**src/rtl/stream_pkg.sv**
```systemverilog
// Shared types and constants for the two-requester block stream arbiter.
package stream_pkg;

    typedef enum logic [1:0] {
        IDLE = 2'd0,
        KEY  = 2'd1,
        DATA = 2'd2
    } state_t;

    localparam logic TYPE_KEY  = 1'b1;
    localparam logic TYPE_DATA = 1'b0;
    localparam int   BEATS_DEF = 8;

endpackage

```
**src/rtl/stream_arb.sv**
```systemverilog
// Block-granular arbiter between a key and a data beat stream feeding a deserializer.
// Optional key priority: define STREAM_ARB_KEY_PRIO_EN; otherwise round-robin on last_owner.
module stream_arb
    import stream_pkg::*;
#(
    parameter int BEATS = BEATS_DEF
) (
    input  logic        clk,
    input  logic        rst,
    input  logic        k_req,
    input  logic [15:0] k_din,
    output logic        k_ack,
    input  logic        d_req,
    input  logic [15:0] d_din,
    output logic        d_ack,
    output logic        vout,
    output logic        tout,
    output logic [15:0] dout,
    output logic        busy,
    output logic        blk_done,
    output state_t      state_dbg
);

    localparam int            CW   = $clog2(BEATS);
    localparam logic [CW-1:0] LAST = CW'(BEATS - 1);

    state_t        state;
    logic [CW-1:0] cnt;
    logic          last_owner;
    logic          grant_key;
    logic          acc;
    logic [15:0]   own_din;

    // Handshake: the owner's ack follows its req in the same cycle; a beat is
    // transferred when req && ack, and the non-owner is never acked.
    always_comb begin
        k_ack   = (state == KEY) && k_req;
        d_ack   = (state == DATA) && d_req;
        acc     = k_ack || d_ack;
        own_din = (state == KEY) ? k_din : d_din;
`ifdef STREAM_ARB_KEY_PRIO_EN
        grant_key = k_req;
`else
        grant_key = k_req && (!d_req || (last_owner == TYPE_DATA));
`endif
    end

    assign busy      = (state != IDLE);
    assign state_dbg = state;

    always_ff @(posedge clk) begin
        if (!rst) begin
            state      <= IDLE;
            cnt        <= '0;
            last_owner <= TYPE_DATA;
            vout       <= 1'b0;
            tout       <= 1'b0;
            dout       <= '0;
            blk_done   <= 1'b0;
        end else begin
            vout     <= acc;
            blk_done <= 1'b0;
            case (state)
                IDLE: begin
                    if (k_req || d_req) begin
                        if (grant_key) begin
                            state      <= KEY;
                            last_owner <= TYPE_KEY;
                        end else begin
                            state      <= DATA;
                            last_owner <= TYPE_DATA;
                        end
                    end
                end
                KEY, DATA: begin
                    if (acc) begin
                        dout <= own_din;
                        tout <= (state == KEY) ? TYPE_KEY : TYPE_DATA;
                        // Last beat of the block: release ownership, one bubble follows.
                        if (cnt == LAST) begin
                            cnt      <= '0;
                            blk_done <= 1'b1;
                            state    <= IDLE;
                        end else begin
                            cnt <= cnt + CW'(1);
                        end
                    end
                end
                default: state <= IDLE;
            endcase
        end
    end

endmodule

```
**config.mk**
```make
export PLATFORM = ihp-sg13g2
export DESIGN_NAME = stream_arb
export DESIGN_NICKNAME = d
export VERILOG_FILES = /design/src/rtl/stream_pkg.sv /design/src/rtl/stream_arb.sv
export SDC_FILE = /design/constraint.sdc
export NUM_CORES = 1
export LEC_CHECK = 0
export BUFFER_PORTS_ARGS = -buffer_cell sg13g2_buf_1
export CAP_MARGIN = 20
export CORE_UTILIZATION = 50
export CTS_BUF_LIST = sg13g2_buf_16
export DETAILED_ROUTE_END_ITERATION = 6
export HOLD_SLACK_MARGIN = 0.06
export PLACE_DENSITY = 0.81
export SYNTH_ARGS = -nofsm -noshare
export SYNTH_HDL_FRONTEND = slang
export SYNTH_SLANG_ARGS = --single-unit
```
**constraint.sdc**
```tcl
create_clock -name clk -period 1.11 [get_ports clk]
set_input_delay 0.0555 -clock clk [delete_from_list [all_inputs] [get_ports clk]]
set_output_delay 0.0555 -clock clk [all_outputs]
set_load 0.005 [all_outputs]
```
## After elaboration in Yosys (flattened, before gate mapping)

Cells that the tools add are included.

- Register bits after elaboration: 25
- Bits of input ports: 36
- Output and inout port bits: 24
- Word-level logic and storage cells: 39

- $add $sub $neg: 1
- Eq/ne operators: 6
- Muxes and demuxes: 10
- Bitwise logic cells: 1
- Reduce and logical (&&, ||, !) cells: 14

Operator list:

| cell | count |
|---|---|
| $mux W16 | 1 |
| $mux W2 | 4 |
| $ne A2 B2 Y1 const B | 3 |
| $reduce_and A3 Y1 | 2 |
| $pmux W2 S2 | 1 |
| $reduce_and A2 Y1 | 2 |
| $add A3 B1 Y3 const B | 1 |
| $eq A3 B3 Y1 const B | 1 |
| $logic_and A1 B1 Y1 | 3 |
| $logic_or A1 B1 Y1 | 3 |
| $mux W1 | 3 |
| $mux W3 | 1 |
| $eq A2 B1 Y1 const B | 1 |
| $eq A2 B2 Y1 const B | 1 |
| $logic_not A2 Y1 | 1 |
| $reduce_bool A2 Y1 | 1 |
| $reduce_or A2 Y1 | 1 |
| $logic_not A1 Y1 | 1 |
| $not A1 Y1 | 1 |

## Longest topological paths before layout

Gate-level depths: netlist of run 1.

- Depth in word-level cells: 6
- Depth in mapped cells: 6
- Mapped depth without buffers: 4

## Worst setup path before layout of run 1

Ideal clock, no wire load.

- Path kind: register to register
- Start: reg state[1], in the netlist state_dbg[1]
- End: reg dout[15]
- Library setup time: 0.128 ns
- Data arrival time: 0.826 ns
- Slack: 0.156 ns
- Stages on the path, launching flop included: 7
- Buffers on the path: 2
- Clock period less this slack: 0.954 ns
- Cells stage by stage: dfrbpq_1 > nand2b_1 > buf_2 > buf_8 > mux2_2 > nor2b_2 > nor3_2

- Word-level cells in the longest chain between the ends: 4
- Elaborated cells between the ends (all ways): 8

RTL lines:

| item | line | RTL |
|---|---|---|
| from (decl) | stream_arb.sv:27 | `state_t state;` |
| from (signal assigned) | stream_arb.sv:53 | `state <= IDLE;` |
| from (signal assigned) | stream_arb.sv:67 | `state <= KEY;` |
| from (signal assigned) | stream_arb.sv:70 | `state <= DATA;` |
| $eq A2 B1 Y1 / $eq A2 B2 Y1 (equally long branches) | - |  |
| $logic_and A1 B1 Y1, on equally long branches | stream_arb.sv:37, stream_arb.sv:38 |  |
| $logic_or A1 B1 Y1 | stream_arb.sv:39 | `acc = k_ack \|\| d_ack;` |
| $reduce_and A2 Y1 (no source line) | - |  |
| to (signal assigned) | stream_arb.sv:77 | `dout <= own_din;` |
| to (decl) | stream_arb.sv:18 | `output logic [15:0] dout,` |

Several ways; a longest one is shown, not always the timed one.
A chain may end at the register's enable or synchronous reset.

## Final worst setup path of run 1

- Start: reg state[1], in the netlist state_dbg[1]
- End: reg dout[2]

Same word-level chain as after synthesis.

==> impl_metrics.json, run 1 <==
{
  "cts_resized": 0,
  "clockBufferDepth": 2,
  "tightest_slew_ns": 0.253,
  "synth_ff_type": "dfrbpq_1",
  "viasPerCell": 4.88,
  "synth_top_area_share_pct": 47.7,
  "setup.worst_path.start_class": "flip-flop",
  "clkTransAtPathRegs_ns": 0.02,
  "crit_type": "flip-flop to flip-flop",
  "cts_tree": "done",
  "areaGrowthSynthToFinish_pct": 32.6,
  "path_cells": "nand2b_1, buf_1, mux2_1, nor2b_2, nor3_2",
  "period_share_pct": 89.7,
  "status": "finished, final reports clean",
  "wl_metal3_mm": 1.86,
  "synth_top_cells_by_count": "25 x dfrbpq_1, 20 x nor2_1, 16 x nor3_2, 13 x mux2_1, 13 x nor2b_2",
  "critPathSlowestCell": "buf_1",
  "ios": 60,
  "finalNetCount": 270,
  "crit_arrival_ns": 1.00,
  "routed-wl-metal4_um": 122,
  "holdBufCountCts": 0,
  "fin_setup_tns_ns": 0,
  "rsz0062_at_grt": "no",
  "drive_above_1_share_pct": 16.6,
  "post_synth_num_cell_types": 25,
  "final_core_util_pct": 70.4,
  "core_area_sq_mm": 0.00483,
  "setup_viol": 0,
  "synthCells": 136,
  "rr_startpoint": "state_dbg[1]",
  "min_path_type": "input pin to flip-flop",
  "required_ns": 1.11,
  "antenna_cells": 0,
  "dr_total_vias": 1147,
  "critPathMaxStageDelay_ns": 0.22,
  "place_hpwl_mm": 4.15,
  "ir_drop_mv": 3.44,
  "drc": 0,
  "max_freq_mhz": 1000,
  "first_pass_iters": 4,
  "taps": 0,
  "gp_congestion": 0.547,
  "cts_sinks": 25,
  "antenna_found_initial": 0,
  "synth_warnings": 1,
  "cts_buffers": 5,
  "critPathBufInv": 1,
  "grt_max_degree": 9,
  "wirelength_mm": 5.03,
  "antenna_left": 0,
  "cp-startpoint": "state_dbg[1]",
  "syn_area_sq_mm": 0.00257,
  "die_w_um": 107,
  "p_per_area_mw_per_mm2": 777,
  "rows": 18,
  "hold_viol": 0,
  "fin_crit_ns": 0.996,
  "leakagePower_uw": 0.106,
  "grt_usage_pct": 6.50,
  "cts_setup_buffers": 0,
  "grt_pass1_vias": 1172,
  "overflow": 0,
  "synth_area_per_cell_sq_um": 18.9,
  "wl_per_cell_um": 21.4,
  "drv_cap": 0,
  "slew_headroom_pct": 89.9,
  "critPathCaptureType": "flip-flop",
  "die_area_sq_mm": 0.0114,
  "synth_area_leader_cell": "dfrbpq_1",
  "crit_fanout": 8,
  "cts_root_buf": "buf_16",
  "post-synth-top-count-cell": "dfrbpq_1",
  "first_iter_violations": 69,
  "ys_seq_elements": 25,
  "floorplan.initialDensity_pct": 53.1,
  "synth_area_leaders": "dfrbpq_1 48%, nor3_2 10%, mux2_1 9.2%, nor2b_2 6.4%, nor2_1 5.7%",
  "maxSlewViolCount": 0,
  "drv_fanout": 0,
  "min_from": "rst",
  "io_buffers": 59,
  "crit_family": "simple AND/OR/NAND/NOR gates",
  "metal2_length_mm": 3.02,
  "synth.yosys.seq_area_share_pct": 47.7,
  "fin_skew_ns": 0.00266,
  "clkLatencyLatePin_ns": 0.13,
  "die_height_um": 107,
  "grt_pass1_wl_mm": 7.67,
  "h-tree-depth": 2
}
[worst min-delay path, stage by stage]
cell and delay [ns]:
buf_1 0.06, o21ai_1 0.04, nor2_1 0.03
[final timing paths]
check                           depth (start not counted)  slack, ns          to
worst min register to register                          2       0.31  last_owner
worst min-delay path                                    3       0.09  last_owner
worst max-delay path                                    5       0.11     dout[2]
worst max register to register                          5       0.11     dout[2]
[state kept, by name, indices dropped and copies added (netlist names)]
signal      cells
dout           16
cnt             3
state_dbg       2
blk_done        1
last_owner      1
tout            1
vout            1
[through the flow]
step	hold slack [ns]	power [uW]	std cells	worst slack (ns)	cell area (sq um)
after global routing	0.0971	2740	235	0.0526	3400
final	0.0881	2650	235	0.114	3400
after CTS	0.0785	2660	235	0.109	3400
after global placement	0.220	1700	227	0.163	3160
after detailed placement	0.228	1710	227	0.126	3160
after floorplan	0.143	1620	160	0.156	2740
[final cells by class]
type                    instances  area, sq um
clock inverters                 3         16.3
inverters                       5         27.2
tie cells                      25          181
fillers                       246         1430
multi-input cells              98         1190
repair buffers                 74          537
flip-flops and latches         25         1220
clock buffers                   5          227
[layout by cell type, fill, tap and decap left out, types with 2 or more instances in the layout]
cell	count
nor2b_2	13
buf_16	5
dfrbpq_1	25
mux2_2	3
mux2_1	13
nor3_1	2
and3_1	2
tiehi	25
inv_1	8
nor2_1	20
nand2_1	5
nor3_2	16
buf_1	74
nor2b_1	5
a21oi_1	6
xnor2_1	2
nand2b_1	2
nand3b_1	2
o21ai_1	2
[metal layers]
metal,part of all wire (%),track usage (%)
Metal4,2.4,0.434
Metal5,0.54,0
Metal2,60,18.5
Metal3,37,8.40
[logic make-up (layout without fill, tap and decap cells)]
family,after synthesis,count (layout),synth area share (%)
AO/OA/AOI/OAI,9,9,3.25
XOR/XNOR,2,2,1.13
buffers and inverters,12,87,5.65
flip-flops,25,25,47.7
multiplexers,16,16,11.5
other,1,25,0.283
AND/OR/NAND/NOR,71,71,30.5
[where the power goes]
group          internal [uW]  switching, uW
registers               1320           26.1
clock network            664            276
logic                    185            173
total                   2170            474
(Power assumes the default switching activity.)
==> run 2, diff against run 1 <==
Settings changed: MAX_ROUTING_LAYER set to Metal4.
==> run 2 against run 1 <==
  * Combinational power barely moved
  * Critical path depth did not move
  * Register-to-register slack barely moved
  * Via count fell by 1.1%
  * Count of clock-buffer cells in the layout did not move
  * Total power barely moved
  * Sequential power barely moved
  * Fmax rose by 0.63%
==> impl_metrics.json, run 2 (same netlist as run 1, synthesis figures left out) <==
{
  "cts_root_buf": "buf_16",
  "grt_pass1_wl_mm": 7.70,
  "first_pass_iters": 4,
  "h-tree-depth": 2,
  "viasPerCell": 4.83,
  "mostFrequentLayoutCell": "buf_1",
  "drv_fanout": 0,
  "maxSlewViolCount": 0,
  "antenna_cells": 0,
  "p_per_area_mw_per_mm2": 777,
  "clkLatencyLatePin_ns": 0.13,
  "first_iter_violations": 78,
  "tightest_slew_ns": 0.249,
  "drv_cap": 0,
  "leakagePower_uw": 0.106,
  "dr_total_vias": 1134,
  "die_w_um": 107,
  "grt_max_degree": 9,
  "wl_per_cell_um": 21.4,
  "die_area_sq_mm": 0.0114,
  "register_area_sq_mm": 0.00122,
  "cts_setup_buffers": 0,
  "required_ns": 1.11,
  "crit_fanout": 8,
  "final_cell_mix": "74 x buf_1, 25 x dfrbpq_1, 25 x tiehi, 20 x nor2_1, 16 x nor3_2",
  "regMostFlops": "dout",
  "critPathCaptureType": "flip-flop",
  "wirelength_mm": 5.03,
  "clkTransAtPathRegs_ns": 0.02,
  "status": "finished, final reports clean",
  "ios": 60,
  "crit_arrival_ns": 0.99,
  "grt_usage_pct": 9.04,
  "cts_buffers": 5,
  "fin_crit_ns": 0.989,
  "crit_type": "flip-flop to flip-flop",
  "hold_ws_ns": 0.0886,
  "setup_viol": 0,
  "place_hpwl_mm": 4.15,
  "fin_setup_tns_ns": 0,
  "rows": 18,
  "largest_register_ffs": 16,
  "hold_viol": 0,
  "nFillCells": 246,
  "holdBufCountCts": 0,
  "fin_skew_ns": 0.00207,
  "min_path_type": "input pin to flip-flop",
  "overflow": 0,
  "antenna_found_initial": 0,
  "placed_cell_area_sq_mm": 0.00316,
  "taps": 0,
  "rsz0062_at_grt": "no",
  "drc": 0,
  "gp_congestion": 0.683,
  "antenna_left": 0,
  "ir_drop_mv": 3.44,
  "core_area_sq_mm": 0.00483,
  "drive_above_1_share_pct": 16.6,
  "grt_pass1_vias": 1178,
  "multi_input_area_sq_mm": 0.00119,
  "cts_resized": 0,
  "max_freq_mhz": 1010,
  "fin_area_sq_mm": 0.00340,
  "io_buffers": 59,
  "setup.worst_path.start_class": "flip-flop",
  "finalNetCount": 270,
  "clockBufferDepth": 2,
  "cts_sinks": 25,
  "cts_tree": "done",
  "areaGrowthSynthToFinish_pct": 32.6,
  "period_share_pct": 89.1,
  "floorplan.initialDensity_pct": 53.1,
  "die_height_um": 107,
  "slew_headroom_pct": 90.1
}
==> run 2: cell counts in the layout (fill, tap and decap cells not counted) <==
No cell type changed its count.
==> run 2: path summary, 6_finish.rpt <==
kind	endpoint	depth (start not counted)	slack, ns	startpoint
hold reg to reg	last_owner	2	0.31	last_owner
setup / recovery	dout[2]	5	0.12	state_dbg[1]
setup reg to reg	dout[2]	5	0.12	state_dbg[1]
hold / removal	last_owner	3	0.09	rst
==> run 2: per-layer routing <==
layer / track usage [%] / part of all wire (%) / wire length [um]
Metal4: 0.434 / 1.9 / 96
Metal3: 8.40 / 37 / 1870
Metal2: 18.5 / 61 / 3060
Metal5: - / 0 / 0
==> run 2: final cells by class <==
class / count / share of cell area [%]
clock inverter: 3 / 0.480
timing repair buffer: 74 / 15.8
tie: 25 / 5.33
inverter: 5 / 0.800
clock buffer: 5 / 6.66
sequential: 25 / 36.0
multi-input combinational: 98 / 35.0
==> run 2: critical path, cell delays in order, from the launching register on <==
cell and delay [ns]:
dfrbpq_1 0.20, nand2b_1 0.12, buf_1 0.22, mux2_1 0.21, nor2b_2 0.06, nor3_2 0.04
==> run 2: power by group <==
part	internal, uW	switching [uW]	total, uW
Combinational	185	173	358
Sequential	1320	26.0	1350
Clock	664	275	939
Total	2170	473	2640
==> run 2: through the flow <==
step | setup WS (ns) | util [%] | std cells | power [uW]
after floorplan | 0.156 | - | 160 | 1620
after global placement | 0.163 | 65.4 | 227 | 1700
after detailed placement | 0.126 | 65.4 | 227 | 1710
after CTS | 0.109 | 70.4 | 235 | 2660
after global routing | 0.0526 | 70.4 | 235 | 2740
final | 0.121 | 70.4 | 235 | 2640
==> run 3, diff against run 2 <==
Settings changed: CORE_ASPECT_RATIO set to 0.75.
==> run 3 against run 2 <==
  * Die area rose by 0.46%
  * Combinational power shrank 2%
  * Worst hold slack gained 0.0090 ns
  * Sequential share of layout area unchanged
  * Sequential cell count unchanged
  * First-iteration DRC count down 50%
==> impl_metrics.json, run 3 (same netlist as run 1, synthesis figures left out) <==
{
  "cts_sinks": 25,
  "wl_per_cell_um": 19.6,
  "setup.worst_path.start_class": "flip-flop",
  "cts_resized": 0,
  "p_total_uw": 2620,
  "largest_register_ffs": 16,
  "tightest_slew_ns": 0.196,
  "critPathCaptureType": "flip-flop",
  "areaGrowthSynthToFinish_pct": 32.6,
  "drv_fanout": 0,
  "place_hpwl_mm": 3.87,
  "cts_tree": "done",
  "finalNetCount": 270,
  "wirelength_mm": 4.61,
  "ir_drop_mv": 8.68,
  "overflow": 0,
  "antenna_found_initial": 0,
  "h-tree-depth": 2,
  "max_freq_mhz": 1070,
  "antenna_left": 0,
  "die_w_um": 118,
  "crit_arrival_ns": 0.94,
  "required_ns": 1.12,
  "drc": 0,
  "p_per_area_mw_per_mm2": 768,
  "setup_viol": 0,
  "dr_total_vias": 1115,
  "holdBufCountCts": 0,
  "rr_startpoint": "state_dbg[0]",
  "fin_setup_tns_ns": 0,
  "drive_above_1_share_pct": 16.6,
  "cp-startpoint": "state_dbg[0]",
  "ios": 60,
  "final_cell_mix": "74 x buf_1, 25 x dfrbpq_1, 25 x tiehi, 20 x nor2_1, 16 x nor3_2",
  "clockBufferDepth": 2,
  "first_pass_iters": 2,
  "fin_area_sq_mm": 0.00340,
  "cts_setup_buffers": 0,
  "fin_crit_ns": 0.932,
  "rows": 16,
  "clkTransAtPathRegs_ns": 0.02,
  "taps": 0,
  "cts_root_buf": "buf_16",
  "cts_buffers": 5,
  "post-place-ws_ns": 0.180,
  "maxSlewViolCount": 0,
  "antenna_cells": 0,
  "die_area_sq_mm": 0.0114,
  "placed_cell_area_sq_mm": 0.00316,
  "fin_skew_ns": 0.000872,
  "grt_max_degree": 9,
  "die_height_um": 97.1,
  "crit_type": "flip-flop to flip-flop",
  "period_share_pct": 83.9,
  "clkLatencyLatePin_ns": 0.13,
  "io_buffers": 59,
  "grt_pass1_wl_mm": 7.42,
  "setup_ws_ns": 0.178,
  "viasPerCell": 4.74,
  "core_area_sq_mm": 0.00496,
  "drv_cap": 0,
  "hold_viol": 0,
  "min_path_type": "input pin to flip-flop",
  "mostFrequentLayoutCell": "buf_1",
  "min_from": "rst",
  "slew_headroom_pct": 92.2,
  "crit_fanout": 8,
  "grt_usage_pct": 8.10,
  "rsz0062_at_grt": "no",
  "grt_pass1_vias": 1238,
  "gp_congestion": 0.683,
  "status": "finished, final reports clean",
  "first_iter_violations": 39,
  "leakagePower_uw": 0.116,
  "regMostFlops": "dout",
  "nFillCells": 256,
  "floorplan.initialDensity_pct": 51.7
}
-- run 3: cell counts in the layout (fill, tap and decap cells not counted) --
Identical to the previous run, type by type.
-- run 3: worst max-delay path, stage by stage (launching register included) --
cell and delay (ns):
dfrbpq_1 0.23, nand3b_1 0.14, nand2_2 0.08, buf_1 0.16, nor2b_2 0.15, nor3_2 0.04
-- run 3: through the flow --
stage,util (%),hold slack [ns],cells
after global placement,63.7,0.223,227
after CTS,68.6,0.0912,235
after global routing,68.6,0.0909,235
after detailed placement,63.7,0.235,227
after floorplan,-,0.143,160
final,68.6,0.0976,235
-- run 3: power breakdown --
| group | internal, uW | switching [uW] |
|---|---|---|
| Combinational | 185 | 166 |
| Clock | 663 | 252 |
| Sequential | 1320 | 27.1 |
-- run 3: final cells by class --
cell class / instances / area [sq um] / area share [%]
timing repair buffer: 74 / 537 / 15.8
sequential: 25 / 1220 / 36.0
clock inverter: 3 / 16.3 / 0.480
tie: 25 / 181 / 5.33
multi-input combinational: 98 / 1190 / 35.0
inverter: 5 / 27.2 / 0.800
clock buffer: 5 / 227 / 6.66
-- run 3: worst paths after layout --
kind                endpoint  slack (ns)  cells after the start
setup / recovery     dout[7]        0.18                      5
setup reg to reg     dout[7]        0.18                      5
hold / removal    last_owner         0.1                      3
hold reg to reg   last_owner        0.30                      2
-- run 3: layer usage --
layer	wire length, um	global-route usage, %
Metal3	2140	9.42
Metal4	18	0
Metal5	0	-
Metal2	2460	14.4
